The PDK used here is IHP SG13G2 with a modified .lib file: the timing, capacitance and power values were changed, while the .lef, .gds and wire RC files are unchanged. All results below are for the modified .lib, and differ from what the original PDK gives.

File: src/rtl/mul_div_unit.sv
// Execute-stage multiply/divide unit: multi-cycle MULT/MULTU/DIV/DIVU,
// single-cycle MTHI/MTLO, and the architectural HI/LO registers.
module mul_div_unit #(
  parameter int MUL_CYCLES = 4,
  parameter int DIV_ITERS  = 32
) (
  input  logic        clk,
  input  logic        reset,
  input  logic        start,
  input  logic [5:0]  funct,
  input  logic [31:0] opA,
  input  logic [31:0] opB,
  output logic        busy,
  output logic        done,
  output logic [31:0] hi,
  output logic [31:0] lo
);

  localparam logic [5:0] F_MTHI  = 6'b010001;
  localparam logic [5:0] F_MTLO  = 6'b010011;
  localparam logic [5:0] F_MULT  = 6'b011000;
  localparam logic [5:0] F_MULTU = 6'b011001;
  localparam logic [5:0] F_DIV   = 6'b011010;
  localparam logic [5:0] F_DIVU  = 6'b011011;

  typedef enum logic [1:0] {S_IDLE, S_MUL, S_DIV, S_FIX} state_t;

  state_t      state, state_next;
  logic [4:0]  cnt;
  logic [31:0] op_a, op_b;
  logic        op_signed;
  logic [31:0] quo, rem, div_mag;
  logic        neg_q, neg_r, div_zero;
  logic        done_q;

  logic        start_mul, start_div;
  logic [63:0] ext_a, ext_b, product;
  logic [32:0] rem_shift, rem_diff;
  logic        q_bit;
  logic [31:0] rem_next;
  logic        div_sgn, a_neg, b_neg;

  assign start_mul = start && (funct == F_MULT || funct == F_MULTU);
  assign start_div = start && (funct == F_DIV  || funct == F_DIVU);

  // Sign-extend (or zero-extend) to 64 bits; the low 64 bits of the product
  // are then correct for both signed and unsigned operands.
  always_comb begin
    ext_a   = op_signed ? {{32{op_a[31]}}, op_a} : {32'd0, op_a};
    ext_b   = op_signed ? {{32{op_b[31]}}, op_b} : {32'd0, op_b};
    product = ext_a * ext_b;
  end

  // One restoring-division step: shift in the next dividend bit, try subtract.
  always_comb begin
    rem_shift = {rem, quo[31]};
    rem_diff  = rem_shift - {1'b0, div_mag};
    q_bit     = ~rem_diff[32];
    rem_next  = q_bit ? rem_diff[31:0] : rem_shift[31:0];
  end

  always_comb begin
    div_sgn = (funct == F_DIV);
    a_neg   = div_sgn & opA[31];
    b_neg   = div_sgn & opB[31];
  end

  always_ff @(posedge clk) begin
    if (reset) state <= S_IDLE;
    else       state <= state_next;
  end

  always_comb begin
    state_next = state;
    case (state)
      S_IDLE: begin
        if (start_mul)      state_next = S_MUL;
        else if (start_div) state_next = (opB == 32'd0) ? S_FIX : S_DIV;
      end
      S_MUL:   if (cnt == 5'd0) state_next = S_IDLE;
      S_DIV:   if (cnt == 5'd0) state_next = S_FIX;
      S_FIX:   state_next = S_IDLE;
      default: state_next = S_IDLE;
    endcase
  end

  always_comb begin
    busy = (state != S_IDLE);
    done = done_q;
  end

  always_ff @(posedge clk) begin
    if (reset) begin
      hi        <= 32'd0;
      lo        <= 32'd0;
      done_q    <= 1'b0;
      cnt       <= 5'd0;
      op_a      <= 32'd0;
      op_b      <= 32'd0;
      op_signed <= 1'b0;
      quo       <= 32'd0;
      rem       <= 32'd0;
      div_mag   <= 32'd0;
      neg_q     <= 1'b0;
      neg_r     <= 1'b0;
      div_zero  <= 1'b0;
    end else begin
      done_q <= 1'b0;
      case (state)
        S_IDLE: begin
          if (start) begin
            case (funct)
              F_MTHI: hi <= opA;
              F_MTLO: lo <= opA;
              F_MULT, F_MULTU: begin
                op_a      <= opA;
                op_b      <= opB;
                op_signed <= (funct == F_MULT);
                cnt       <= 5'(MUL_CYCLES - 1);
              end
              F_DIV, F_DIVU: begin
                op_a     <= opA;
                quo      <= a_neg ? -opA : opA;
                div_mag  <= b_neg ? -opB : opB;
                rem      <= 32'd0;
                neg_q    <= a_neg ^ b_neg;
                neg_r    <= a_neg;
                div_zero <= (opB == 32'd0);
                cnt      <= 5'(DIV_ITERS - 1);
              end
              default: ;
            endcase
          end
        end
        S_MUL: begin
          if (cnt == 5'd0) begin
            {hi, lo} <= product;
            done_q   <= 1'b1;
          end else begin
            cnt <= cnt - 5'd1;
          end
        end
        S_DIV: begin
          rem <= rem_next;
          quo <= {quo[30:0], q_bit};
          cnt <= cnt - 5'd1;
        end
        S_FIX: begin
          // Truncating negation makes 0x80000000 / -1 come out as 0x80000000.
          if (div_zero) begin
            lo <= 32'hFFFF_FFFF;
            hi <= op_a;
          end else begin
            lo <= neg_q ? -quo : quo;
            hi <= neg_r ? -rem : rem;
          end
          done_q <= 1'b1;
        end
        default: ;
      endcase
    end
  end

endmodule

File: config.mk
export PLATFORM = ihp-sg13g2
export DESIGN_NAME = mul_div_unit
export DESIGN_NICKNAME = d
export VERILOG_FILES = /design/src/rtl/mul_div_unit.sv
export SDC_FILE = /design/constraint.sdc
export NUM_CORES = 2
export LEC_CHECK = 0
export ABC_AREA = 1
export ABC_CLOCK_PERIOD_IN_PS = 6250
export BUFFER_PORTS_ARGS = -buffer_cell sg13g2_buf_2
export CAP_MARGIN = 20
export CORE_MARGIN = 17
export CORE_UTILIZATION = 50
export CTS_BUF_LIST = sg13g2_buf_2 sg13g2_buf_4 sg13g2_buf_8
export DETAILED_ROUTE_END_ITERATION = 8
export LIB_FILES = /design/modified/sg13g2_stdcell_typ_1p20V_25C.lib
export PLACE_DENSITY = 0.75
export SYNTH_ARGS = -nofsm -noshare
export SYNTH_HDL_FRONTEND = slang
export SYNTH_SLANG_ARGS = --single-unit
export TNS_END_PERCENT = 1
File: constraint.sdc
create_clock -name clk -period 6.25 [get_ports clk]
set_input_delay 1.25 -clock clk [delete_from_list [all_inputs] [get_ports clk]]
set_output_delay 1.25 -clock clk [all_outputs]
set_load 0.05 [all_outputs]
File: ihp-sg13g2_excerpts/config.mk
# From ihp-sg13g2/config.mk (excerpt)
# A value set with ?= is a default, which the design's own settings replace.
export DONT_USE_CELLS += \
sg13g2_lgcp_1 \
sg13g2_sighold \
sg13g2_slgcp_1 \
sg13g2_dfrbp_2
export MIN_ROUTING_LAYER    ?= Metal2
export MAX_ROUTING_LAYER    ?= Metal5
File: ihp-sg13g2_excerpts/tech.lef
# From ihp-sg13g2/lef/sg13g2_tech.lef (excerpt)
LAYER Metal2
  TYPE ROUTING ;
  DIRECTION VERTICAL ;
  PITCH 0.48 ;
  WIDTH 0.20 ;
END Metal2
LAYER Metal3
  TYPE ROUTING ;
  DIRECTION HORIZONTAL ;
  PITCH 0.42 ;
  WIDTH 0.20 ;
END Metal3
LAYER Metal4
  TYPE ROUTING ;
  DIRECTION VERTICAL ;
  PITCH 0.48 ;
  WIDTH 0.20 ;
END Metal4
LAYER Metal5
  TYPE ROUTING ;
  DIRECTION HORIZONTAL ;
  PITCH 0.42 ;
  WIDTH 0.20 ;
END Metal5
# From ihp-sg13g2/lef/sg13g2_stdcell.lef (excerpt)
SITE CoreSite
  CLASS CORE ;
  SIZE 0.48 BY 3.78 ;
END CoreSite
File: ihp-sg13g2_excerpts/setRC.tcl
# From ihp-sg13g2/setRC.tcl (excerpt)
# kohm/um and pF/um, for estimates until the routed wires are extracted.
set_layer_rc -layer Metal2 -resistance 2.53519E-03 -capacitance 1.69121E-04
set_layer_rc -layer Metal3 -resistance 1.54329E-03 -capacitance 1.82832E-04
set_layer_rc -layer Metal4 -resistance 6.31424E-04 -capacitance 1.66454E-04
set_layer_rc -layer Metal5 -resistance 6.84051E-04 -capacitance 8.57431E-05
set_wire_rc -signal -resistance 2.07259E-03 -capacitance 1.73072E-04
set_wire_rc -clock -resistance 2.48603E-03 -capacitance 1.44812E-04
File: ihp-sg13g2_excerpts/modified/cells.lib
/* modified .lib: these are not the original PDK's values */
/* Excerpt of the modified library that the flow read. It holds, for a selection of cell families,
   the type with the most instances after synthesis. Some cells of the worst setup path after layout
   are included. Some of that path's arcs have their delay table, with only the index points near
   the path's slews and loads. The other tables are samples, cut to their first index points.
   Everything else is left out. */
/* /design/modified/sg13g2_stdcell_typ_1p20V_25C.lib (modified) */
library (sg13g2_stdcell_typ_1p20V_25C) {
  delay_model : table_lookup;
  capacitive_load_unit (1,pf);
  leakage_power_unit : "1pW";
  time_unit : "1ns";
  voltage_unit : "1V";
  nom_voltage : 1.2;
  power_lut_template (POWER_7x7ds1) {
    variable_1 : input_transition_time;
    variable_2 : total_output_net_capacitance;
  }
  lu_table_template (TIMING_DELAY_7x7ds1) {
    variable_1 : input_net_transition;
    variable_2 : total_output_net_capacitance;
  }
  power_lut_template (passive_POWER_7x1ds1) {
    variable_1 : input_transition_time;
  }
  cell (sg13g2_a21oi_1) {
    area : 9.072;
    cell_leakage_power : 100.74;
    pin (Y) {
      direction : "output";
      function : "!((A1*A2)+B1)";
      max_capacitance : 0.3;
    }
    pin (A1) {
      direction : "input";
      capacitance : 0.002381;
      rise_capacitance : 0.00235888;
      fall_capacitance : 0.00240312;
    }
    pin (A2) {
      direction : "input";
      capacitance : 0.0024091;
      rise_capacitance : 0.0024457;
      fall_capacitance : 0.0023725;
    }
    pin (B1) {
      direction : "input";
      capacitance : 0.00227385;
      rise_capacitance : 0.00232955;
      fall_capacitance : 0.00221815;
    }
  }
  cell (sg13g2_a21oi_2) {
    area : 14.5152;
    pin (Y) {
      direction : "output";
      function : "!((A1*A2)+B1)";
      max_capacitance : 0.6;
      timing () {
        related_pin : "A1";
        timing_sense : negative_unate;
        timing_type : combinational;
        cell_rise (TIMING_DELAY_7x7ds1) {
          index_1 ("0.0186, 0.0966, 0.174");
          index_2 ("0.001, 0.0468, 0.078");
          values ( \
            "0.0362858, 0.151742, 0.228652", \
            "0.0572032, 0.179259, 0.25656", \
            "0.0682037, 0.202318, 0.280591" \
          );
        }
      }
    }
    pin (A1) {
      direction : "input";
      capacitance : 0.0045923;
      rise_capacitance : 0.00454891;
      fall_capacitance : 0.00463569;
    }
    pin (A2) {
      direction : "input";
      capacitance : 0.00480342;
      rise_capacitance : 0.00487537;
      fall_capacitance : 0.00473147;
    }
    pin (B1) {
      direction : "input";
      capacitance : 0.00445569;
      rise_capacitance : 0.0045675;
      fall_capacitance : 0.00434386;
    }
  }
  cell (sg13g2_and2_1) {
    area : 9.072;
    cell_leakage_power : 122.473;
    pin (X) {
      direction : "output";
      function : "(A*B)";
      max_capacitance : 0.3;
      timing () {
        related_pin : "A";
        timing_sense : positive_unate;
        timing_type : combinational;
        cell_rise (TIMING_DELAY_7x7ds1) {
          index_1 ("0.0186, 0.0966, 0.174");
          index_2 ("0.001, 0.0234, 0.039");
          values ( \
            "0.0583418, 0.118872, 0.157331", \
            "0.0866687, 0.148056, 0.186447", \
            "0.105258, 0.167372, 0.205962" \
          );
        }
      }
    }
    pin (A) {
      direction : "input";
      capacitance : 0.0020849;
      rise_capacitance : 0.00208638;
      fall_capacitance : 0.00208341;
    }
    pin (B) {
      direction : "input";
      capacitance : 0.00207962;
      rise_capacitance : 0.00212339;
      fall_capacitance : 0.00203585;
    }
  }
  cell (sg13g2_buf_1) {
    area : 7.2576;
    cell_leakage_power : 72.8092;
    pin (X) {
      direction : "output";
      function : "A";
      max_capacitance : 0.3;
      timing () {
        related_pin : "A";
        timing_sense : positive_unate;
        timing_type : combinational;
        cell_fall (TIMING_DELAY_7x7ds1) {
          index_1 ("0.0186, 0.0966, 0.174, 0.3294");
          index_2 ("0.0234, 0.039, 0.0648, 0.108");
          values ( \
            "0.134864, 0.178468, 0.25021, 0.370183", \
            "0.17767, 0.221356, 0.293156, 0.413144", \
            "0.20433, 0.248152, 0.320144, 0.440082", \
            "0.243236, 0.28694, 0.359011, 0.47899" \
          );
        }
      }
    }
    pin (A) {
      direction : "input";
      capacitance : 0.00192388;
      rise_capacitance : 0.00194882;
      fall_capacitance : 0.00189894;
    }
  }
  cell (sg13g2_dfrbpq_1) {
    area : 48.9888;
    cell_leakage_power : 694.302;
    pin (Q) {
      direction : "output";
      function : "IQ";
      max_capacitance : 0.3;
      timing () {
        related_pin : "CLK";
        timing_sense : non_unate;
        timing_type : rising_edge;
        cell_rise (TIMING_DELAY_7x7ds1) {
          index_1 ("0.0186, 0.0966");
          index_2 ("0.001, 0.0234, 0.039");
          values ( \
            "0.123486, 0.175029, 0.209249", \
            "0.153168, 0.205165, 0.239476" \
          );
        }
      }
    }
    pin (CLK) {
      direction : "input";
      capacitance : 0.00238192;
      rise_capacitance : 0.00255364;
      fall_capacitance : 0.00218159;
      internal_power () {
        rise_power (passive_POWER_7x1ds1) {
          index_1 ("0.0186, 0.0966");
          values ( \
            "0.0201052, 0.0194021" \
          );
        }
      }
    }
    pin (D) {
      direction : "input";
      capacitance : 0.00122087;
      rise_capacitance : 0.0012122;
      fall_capacitance : 0.00122956;
    }
    pin (RESET_B) {
      direction : "input";
      capacitance : 0.00437453;
      rise_capacitance : 0.00438307;
      fall_capacitance : 0.00436741;
    }
    ff (IQ,IQN) {
      clear : "RESET_B'";
      clocked_on : "CLK";
      next_state : "D";
    }
  }
  cell (sg13g2_inv_1) {
    area : 5.4432;
    cell_leakage_power : 78.754;
    pin (Y) {
      direction : "output";
      function : "!(A)";
      max_capacitance : 0.3;
    }
    pin (A) {
      direction : "input";
      capacitance : 0.00246601;
      rise_capacitance : 0.00251051;
      fall_capacitance : 0.00242151;
    }
  }
  cell (sg13g2_inv_4) {
    area : 10.8864;
    pin (Y) {
      direction : "output";
      function : "!(A)";
      max_capacitance : 1.2;
      timing () {
        related_pin : "A";
        timing_sense : negative_unate;
        timing_type : combinational;
        cell_fall (TIMING_DELAY_7x7ds1) {
          index_1 ("0.0186, 0.0966, 0.174");
          index_2 ("0.001, 0.0936");
          values ( \
            "0.0174031, 0.0771623", \
            "0.0342189, 0.125914", \
            "0.0427293, 0.162241" \
          );
        }
      }
    }
    pin (A) {
      direction : "input";
      capacitance : 0.00965015;
      rise_capacitance : 0.00982318;
      fall_capacitance : 0.00947703;
    }
  }
  cell (sg13g2_mux2_1) {
    area : 18.144;
    cell_leakage_power : 229.095;
    pin (X) {
      direction : "output";
      function : "(!S*A0)+(S*A1)";
      max_capacitance : 0.3;
      timing () {
        related_pin : "A0";
        timing_sense : positive_unate;
        timing_type : combinational;
        cell_rise (TIMING_DELAY_7x7ds1) {
          index_1 ("0.0186, 0.0966");
          index_2 ("0.001, 0.0234");
          values ( \
            "0.0692086, 0.131073", \
            "0.100319, 0.162475" \
          );
        }
      }
    }
    pin (A0) {
      direction : "input";
      capacitance : 0.00219663;
      rise_capacitance : 0.00223018;
      fall_capacitance : 0.00216308;
    }
    pin (A1) {
      direction : "input";
      capacitance : 0.00227884;
      rise_capacitance : 0.00231225;
      fall_capacitance : 0.00224543;
    }
    pin (S) {
      direction : "input";
      capacitance : 0.00398974;
      rise_capacitance : 0.00402631;
      fall_capacitance : 0.00395318;
    }
  }
  cell (sg13g2_nand2_1) {
    area : 7.2576;
    cell_leakage_power : 55.247;
    pin (Y) {
      direction : "output";
      function : "!(A*B)";
      max_capacitance : 0.3;
      internal_power () {
        related_pin : "B";
        rise_power (POWER_7x7ds1) {
          index_1 ("0.0186, 0.0966, 0.174");
          index_2 ("0.001, 0.0234");
          values ( \
            "0.00328004, 0.00352812", \
            "0.00302352, 0.00329922", \
            "0.00321914, 0.00319553" \
          );
        }
      }
    }
    pin (A) {
      direction : "input";
      capacitance : 0.00222217;
      rise_capacitance : 0.00225428;
      fall_capacitance : 0.00219005;
    }
    pin (B) {
      direction : "input";
      capacitance : 0.00229315;
      rise_capacitance : 0.00238394;
      fall_capacitance : 0.00220235;
    }
  }
  cell (sg13g2_nand2_2) {
    area : 10.8864;
    pin (Y) {
      direction : "output";
      function : "!(A*B)";
      max_capacitance : 0.6;
      timing () {
        related_pin : "B";
        timing_sense : negative_unate;
        timing_type : combinational;
        cell_rise (TIMING_DELAY_7x7ds1) {
          index_1 ("0.0186, 0.0966");
          index_2 ("0.001, 0.0468");
          values ( \
            "0.0177211, 0.0650338", \
            "0.0351163, 0.0961229" \
          );
        }
      }
    }
    pin (A) {
      direction : "input";
      capacitance : 0.00430555;
      rise_capacitance : 0.00437685;
      fall_capacitance : 0.00423425;
    }
    pin (B) {
      direction : "input";
      capacitance : 0.00439911;
      rise_capacitance : 0.00458328;
      fall_capacitance : 0.00421494;
    }
  }
  cell (sg13g2_nor2_1) {
    area : 7.2576;
    cell_leakage_power : 54.7295;
    pin (Y) {
      direction : "output";
      function : "!(A+B)";
      max_capacitance : 0.3;
    }
    pin (A) {
      direction : "input";
      capacitance : 0.00258458;
      rise_capacitance : 0.00256035;
      fall_capacitance : 0.0026088;
    }
    pin (B) {
      direction : "input";
      capacitance : 0.0024812;
      rise_capacitance : 0.00254385;
      fall_capacitance : 0.00241854;
    }
  }
  cell (sg13g2_nor3_2) {
    area : 16.3296;
    pin (Y) {
      direction : "output";
      function : "!(A+B+C)";
      max_capacitance : 0.6;
      timing () {
        related_pin : "A";
        timing_sense : negative_unate;
        timing_type : combinational;
        cell_rise (TIMING_DELAY_7x7ds1) {
          index_1 ("0.0966, 0.174, 0.3294");
          index_2 ("0.001, 0.0468, 0.078");
          values ( \
            "0.0768612, 0.244516, 0.356144", \
            "0.0889178, 0.262122, 0.373783", \
            "0.104112, 0.29387, 0.40735" \
          );
        }
      }
    }
    pin (A) {
      direction : "input";
      capacitance : 0.00489574;
      rise_capacitance : 0.00483982;
      fall_capacitance : 0.00495165;
    }
    pin (B) {
      direction : "input";
      capacitance : 0.00488903;
      rise_capacitance : 0.00488763;
      fall_capacitance : 0.00489042;
    }
    pin (C) {
      direction : "input";
      capacitance : 0.00473607;
      rise_capacitance : 0.00488168;
      fall_capacitance : 0.00459046;
    }
  }
  cell (sg13g2_o21ai_1) {
    area : 9.072;
    cell_leakage_power : 130.439;
    pin (Y) {
      direction : "output";
      function : "!((A1+A2)*B1)";
      max_capacitance : 0.3;
      timing () {
        related_pin : "A2";
        timing_sense : negative_unate;
        timing_type : combinational;
        cell_rise (TIMING_DELAY_7x7ds1) {
          index_1 ("0.0186, 0.0966, 0.174");
          index_2 ("0.001, 0.0234, 0.039");
          values ( \
            "0.068426, 0.253146, 0.378771", \
            "0.10284, 0.294831, 0.420868", \
            "0.126994, 0.33555, 0.4621" \
          );
        }
      }
    }
    pin (A1) {
      direction : "input";
      capacitance : 0.00259609;
      rise_capacitance : 0.00266742;
      fall_capacitance : 0.00252477;
    }
    pin (A2) {
      direction : "input";
      capacitance : 0.00257226;
      rise_capacitance : 0.00271621;
      fall_capacitance : 0.00242832;
    }
    pin (B1) {
      direction : "input";
      capacitance : 0.00247142;
      rise_capacitance : 0.00254071;
      fall_capacitance : 0.00240212;
    }
  }
  cell (sg13g2_or2_1) {
    area : 9.072;
    cell_leakage_power : 79.2775;
    pin (X) {
      direction : "output";
      function : "(A+B)";
      max_capacitance : 0.3;
      timing () {
        related_pin : "A";
        timing_sense : positive_unate;
        timing_type : combinational;
        cell_rise (TIMING_DELAY_7x7ds1) {
          index_1 ("0.0186, 0.0966, 0.174");
          index_2 ("0.001, 0.0234, 0.039");
          values ( \
            "0.0603124, 0.130905, 0.177378", \
            "0.100078, 0.17123, 0.21776", \
            "0.125722, 0.197804, 0.244291" \
          );
        }
      }
    }
    pin (A) {
      direction : "input";
      capacitance : 0.00180219;
      rise_capacitance : 0.00179529;
      fall_capacitance : 0.00180908;
    }
    pin (B) {
      direction : "input";
      capacitance : 0.0016769;
      rise_capacitance : 0.00171474;
      fall_capacitance : 0.00163905;
    }
  }
  cell (sg13g2_tiehi) {
    area : 7.2576;
    cell_leakage_power : 67.3567;
    pin (L_HI) {
      direction : "output";
      function : "1";
    }
  }
  cell (sg13g2_xor2_1) {
    area : 14.5152;
    cell_leakage_power : 186.665;
    pin (X) {
      direction : "output";
      function : "(A^B)";
      max_capacitance : 0.3;
      timing () {
        related_pin : "A";
        timing_sense : non_unate;
        timing_type : combinational;
        cell_fall (TIMING_DELAY_7x7ds1) {
          index_1 ("0.3294, 0.6408");
          index_2 ("0.001, 0.0234");
          values ( \
            "0.0879113, 0.193883", \
            "0.114464, 0.255757" \
          );
        }
      }
      internal_power () {
        related_pin : "B";
        rise_power (POWER_7x7ds1) {
          index_1 ("0.0186, 0.0966, 0.174");
          index_2 ("0.001, 0.0234");
          values ( \
            "0.00794106, 0.00747315", \
            "0.00716229, 0.00710025", \
            "0.00698835, 0.00701202" \
          );
        }
      }
    }
    pin (A) {
      direction : "input";
      capacitance : 0.00413659;
      rise_capacitance : 0.00418583;
      fall_capacitance : 0.00408735;
    }
    pin (B) {
      direction : "input";
      capacitance : 0.00369764;
      rise_capacitance : 0.00375607;
      fall_capacitance : 0.0036392;
    }
  }
}
(results with the modified .lib)
**Cells and area after synthesis, for the excerpt's cell types**

Instances and area:

| library cell | count | area (sq um) |
|---|---|---|
| nand2_1 | 2054 | 14907.1 |
| xor2_1 | 1629 | 23645.3 |
| inv_1 | 1281 | 6972.7 |
| nor2_1 | 787 | 5711.7 |
| a21oi_1 | 711 | 6450.2 |
| o21ai_1 | 645 | 5851.4 |
| and2_1 | 461 | 4182.2 |
| buf_1 | 252 | 1828.9 |
| nand2_2 | 243 | 2645.4 |
| dfrbpq_1 | 236 | 11561.4 |
| or2_1 | 30 | 272.2 |
| inv_4 | 19 | 206.8 |
| a21oi_2 | 15 | 217.7 |
| nor3_2 | 9 | 147.0 |
| mux2_1 | 1 | 18.1 |
| tiehi | 1 | 7.3 |
| types not in the excerpt (24) | 3547 | 46500.4 |
| all cells | 11921 | 131125.8 |

**Slew, load and delay along the final worst setup path**

Extracted parasitics: loads include the wires, and delays are computed at the effective capacitance, not at the whole load.

- Kind: register -> register
- Launch clock arrival: 0.4068 ns

Arcs:

| library cell | timing arc | edge in and out | wire delay to the input (ns) | input transition (ns) | fanout | load capacitance (pF) | arc delay (ns) | arrival at the output (ns) |
|---|---|---|---|---|---|---|---|---|
| dfrbpq_1 | CLK->Q | rise->rise | 0.0000 | 0.0632 | 6 | 0.0279 | 0.2020 | 0.6088 |
| inv_4 | A->Y | rise->fall | 0.0001 | 0.0940 | 2 | 0.0060 | 0.0386 | 0.6475 |
| buf_1 | A->X | fall->fall | 0.0000 | 0.0250 | 8 | 0.0667 | 0.2566 | 0.9041 |
| buf_1 | A->X | fall->fall | 0.0043 | 0.2628 | 8 | 0.0407 | 0.2746 | 1.1830 |
| buf_1 | A->X | fall->fall | 0.0007 | 0.1653 | 5 | 0.0253 | 0.2065 | 1.3901 |
| buf_1 | A->X | fall->fall | 0.0002 | 0.1070 | 6 | 0.0393 | 0.2252 | 1.6155 |
| buf_1 | A->X | fall->fall | 0.0010 | 0.1586 | 7 | 0.0356 | 0.2329 | 1.8494 |
| nor3_2 | A->Y | fall->rise | 0.0004 | 0.1453 | 4 | 0.0171 | 0.1446 | 1.9944 |
| nor2_1 | A->Y | rise->fall | 0.0001 | 0.1242 | 2 | 0.0063 | 0.0611 | 2.0557 |
| o21ai_1 | A2->Y | fall->rise | 0.0000 | 0.0493 | 6 | 0.0330 | 0.3468 | 2.4025 |
| xor2_1 | A->X | rise->fall | 0.0006 | 0.4062 | 4 | 0.0153 | 0.1678 | 2.5709 |
| o21ai_1 | A2->Y | fall->rise | 0.0001 | 0.1138 | 2 | 0.0141 | 0.2224 | 2.7934 |
| [... 21 more ...] | - | - | - | - | - | - | - | - |
| nor3_1 | C->Y | fall->rise | 0.0000 | 0.0861 | 2 | 0.0069 | 0.1057 | 4.9779 |
| nor2b_1 | B_N->Y | rise->rise | 0.0000 | 0.1037 | 1 | 0.0039 | 0.1007 | 5.0786 |
| nor3_1 | C->Y | rise->fall | 0.0000 | 0.0538 | 1 | 0.0058 | 0.0383 | 5.1169 |
| nand2_2 | B->Y | fall->rise | 0.0000 | 0.0380 | 4 | 0.0360 | 0.0600 | 5.1769 |
| nand2_2 | A->Y | rise->fall | 0.0018 | 0.0652 | 2 | 0.0088 | 0.0428 | 5.2216 |
| nand2_2 | A->Y | fall->rise | 0.0001 | 0.0323 | 2 | 0.0107 | 0.0278 | 5.2495 |
| nand2_2 | A->Y | rise->fall | 0.0001 | 0.0316 | 2 | 0.0106 | 0.0381 | 5.2877 |
| nand2_2 | A->Y | fall->rise | 0.0001 | 0.0323 | 2 | 0.0096 | 0.0265 | 5.3143 |
| nand2_2 | A->Y | rise->fall | 0.0001 | 0.0261 | 2 | 0.0053 | 0.0284 | 5.3428 |
| nand3b_1 | B->Y | fall->rise | 0.0000 | 0.0228 | 1 | 0.0031 | 0.0264 | 5.3692 |
| nand3_1 | A->Y | rise->fall | 0.0000 | 0.0375 | 1 | 0.0052 | 0.0550 | 5.4242 |
| a21oi_2 | A1->Y | fall->rise | 0.0000 | 0.0565 | 1 | 0.0018 | 0.0484 | 5.4727 |

- Data arrival time: 5.4727 ns
- Data required time: 6.5294 ns
- Setup slack: 1.0568 ns

(results with the modified .lib)
==> out/summary.txt <==
outcome -> completed
cell depth of the worst flop-to-flop path -> 44
area share of the leading cell type in the synthesized netlist -> 18.0%
Worst Hold Path EP -> quo[3]
ANT cells -> 0
drt first-iter violations -> 4542
sinks on the clock net -> 236
depth of the worst hold-timing path -> 2
pin count of the biggest net entering global routing -> 9
share of final-layout standard cells stronger than drive strength 1 -> 5.02%
register bit total from synthesis -> 236
post-synthesis sequential area ratio -> 8.82%
max-slew violations -> 0
worst-path fanout max -> 8
Critical Path RT -> 6530 ps
worst-skew pair later-pin latency -> 410 ps
GRT Resource Usage Total -> 13.1%
final hold viol count -> 0
gate count after technology mapping -> 11.9k
pins over their fanout limit -> 0
Post-CTS Hold Buffers -> 0
number of global-route vias before repair -> 68.5k
share of the cycle needed by the critical path after routing -> 83.1%
number of buffers between clock root and the deepest sink -> 3
total number of H-tree levels -> 3
highest attainable clock frequency -> 193 MHz
routed wl Metal4 -> 24.7 mm
average wire per standard cell -> 25.9 um
type of element launching the critical path -> flip-flop
Setup-failing EPs final -> 0
number of remaining DRC errors -> 0
Layout Area Growth over Synthesis -> -3.09%
Worst Tran Pin Value -> 586 ps
highest ir drop seen on vdd -> 0.00305 V
internal reg-to-reg setup slack -> 1060 ps
final layout net count -> 12.2k
Resized Gates After CTS -> 0
Final HPWL DP -> 272 mm
leakage -> 9620 nW
full die area -> 0.298 mm2
most used flip-flop cell after synthesis -> sg13g2_dfrbpq_1
die extent in x -> 546 um
number of ports placed on the die boundary -> 139
ANT nets after route -> 0
Setup Skew -> 41.8 ps
r2r startpoint -> op_signed
commonest cells after routing, fill and taps aside -> sg13g2_nand2_1 (2054), sg13g2_xor2_1 (1629), sg13g2_inv_1 (1284)
number of vias after detailed routing -> 72.0k
first drt pass iteration count -> 5
P per Cell Area -> 41.4 mW/mm2
most repeated library cell on the critical path -> sg13g2_xor2_1
Worst Min Path Start -> quo[3]
commonest non-fill, non-tap cell in the layout -> sg13g2_nand2_1
placeable core area -> 0.259 mm2
final worst path period need -> 5190 ps
Post-Synthesis Mean Instance Area -> 11.0 um2
top post-synthesis cells by area -> sg13g2_xor2_1 (18%), sg13g2_xnor2_1 (13%), sg13g2_nand2_1 (11%)
worst setup slack after placement -> 1280 ps
tap cell count -> 0
fin util -> 49.0%
antenna violations before repair -> 0
Metal3 Wirelength -> 150 mm
number of distinct library cells after synthesis -> 40
TritonCTS clock tree -> done
TritonCTS buffer count -> 40
first-pass GRT wire length -> 463 mm
reg-to-reg endpoint -> hi[31]
sum of routed wire segments on Metal2 -> 137 mm
cell chosen for the clock root -> sg13g2_buf_8
Setup Total Neg Slack -> 0 ps
number of setup buffers added after CTS -> 0
Initial Utilization -> 50.6%
RSZ-0062 raised after global routing -> false
Placer Congestion -> 0.576
element type at the critical path end -> flip-flop
Tightest Hold Check Type -> flip-flop to flip-flop
post-route setup slack -> 1060 ps
clock edge transition at the registers on the reported setup and hold paths -> 60 ps
max incr delay on CP -> 350 ps
DRT Wirelength -> 313 mm
aggregate global routing overflow -> 0
vias per cell -> 5.96
height of the die -> 546 um
start-to-end type of the worst setup path -> flip-flop to flip-flop
Crit-path slowest cell -> sg13g2_o21ai_1
Worst slew margin -> 76.6%
Cell Rows -> 134
number of max-cap violations -> 0
count of buffers from port buffering -> 138
count of synthesis-stage warnings from yosys -> 1
leading area contributor after synthesis -> sg13g2_xor2_1
Mapped Area -> 0.131 mm2
arrival time reported for the critical path endpoint -> 5470 ps
## area by class of cell
cell class | count | area (um2)
Clock buffer | 42 | 991
Inverter | 1361 | 7630
Fill cell | 16500 | 132000
Sequential cell | 236 | 11600
Multi-Input combinational cell | 9546 | 100000
Tie cell | 236 | 1710
Clock inverter | 5 | 34.5
Timing Repair Buffer | 660 | 5050
## per-layer routing
layer   GRT usage, %  part of all wire [%]  up-vias
Metal1             -                     -    37100
Metal2          28.1                    44    32200
Metal3          23.4                    48     2616
Metal4          1.16                   7.9       84
Metal5         0.138                  0.44        -
## registers in the layout (all words and copies together) (netlist names)
signal	flops
div_mag	32
hi	32
lo	32
op_a	32
op_b	32
quo	32
rem	32
cnt	5
state	2
div_zero	1
done	1
neg_q	1
neg_r	1
op_signed	1
## cell usage after synthesis (9+ instances only)
cell type        instances
sg13g2_nor2b_1         213
sg13g2_a221oi_1         66
sg13g2_nor2_2           41
sg13g2_nand2b_2         20
sg13g2_a22oi_1         119
sg13g2_or2_1            30
sg13g2_a21oi_1         711
sg13g2_nand3b_1         63
sg13g2_a21oi_2          15
sg13g2_inv_1          1281
sg13g2_o21ai_1         645
sg13g2_nand2_1        2054
sg13g2_inv_4            19
sg13g2_buf_4           151
sg13g2_buf_2           156
sg13g2_buf_8           159
sg13g2_nor3_1          108
sg13g2_nand2_2         243
sg13g2_dfrbpq_1        236
sg13g2_xnor2_1        1201
sg13g2_nand4_1          28
sg13g2_and2_1          461
sg13g2_nand2b_1        266
sg13g2_buf_16           58
sg13g2_buf_1           252
sg13g2_nor2_1          787
sg13g2_inv_2            60
sg13g2_xor2_1         1629
sg13g2_nor3_2            9
sg13g2_a21o_1          434
sg13g2_nand3_1         389
## kinds of logic (layout without fill, tap and decap cells)
kind of cell	Yosys count	in the layout	synth area share, %
XOR/XNOR	2830	2830	31.3
multiplexers	1	1	0.0138
other	1	236	0.00553
flip-flops	236	236	8.82
buffers and inverters	2138	2068	14.8
AND/OR/NAND/NOR	4725	4725	29.5
AO/OA/AOI/OAI	1990	1990	15.5
## metrics by stage
stage          area [um2]  hold slack, ps  std cells  power, W
4_1_cts            127000             235      12100   0.00524
6_report           127000             234      12100   0.00527
3_5_place_dp       126000             225      12000   0.00422
5_1_grt            127000             251      12100   0.00534
3_3_place_gp       126000             220      12000   0.00422
2_1_floorplan      133000             209      12200   0.00415
## power breakdown
part,total (W),internal (W),switching (W)
combinational,0.000413,0.000159,0.000253
sequential,0.00377,0.00375,0.0000241
clock,0.00108,0.000662,0.000409
## worst max-delay path: cells and delay by family, from the launching register on
kind,cells,cell delay (ps)
buffers and inverters,8,1430
xor gates and xnor gates,13,1370
and+or+nand+nor,17,1200
AOI/OAI and AO/OA,6,870
DFF,1,200
## worst max-delay path by stage
stage / slack [ps] / startpoint / endpoint / depth (start not counted)
6_report: 1060 / op_signed / hi[31] / 44
5_1_grt: 700 / op_signed / hi[31] / 45
4_1_cts: 1210 / op_signed / hi[31] / 44
3_5_place_dp: 1280 / op_signed / hi[31] / 45
3_3_place_gp: 1420 / op_signed / hi[31] / 45
2_1_floorplan: 2500 / op_a[1] / hi[30] / 78
(Power assumes the default switching activity.)
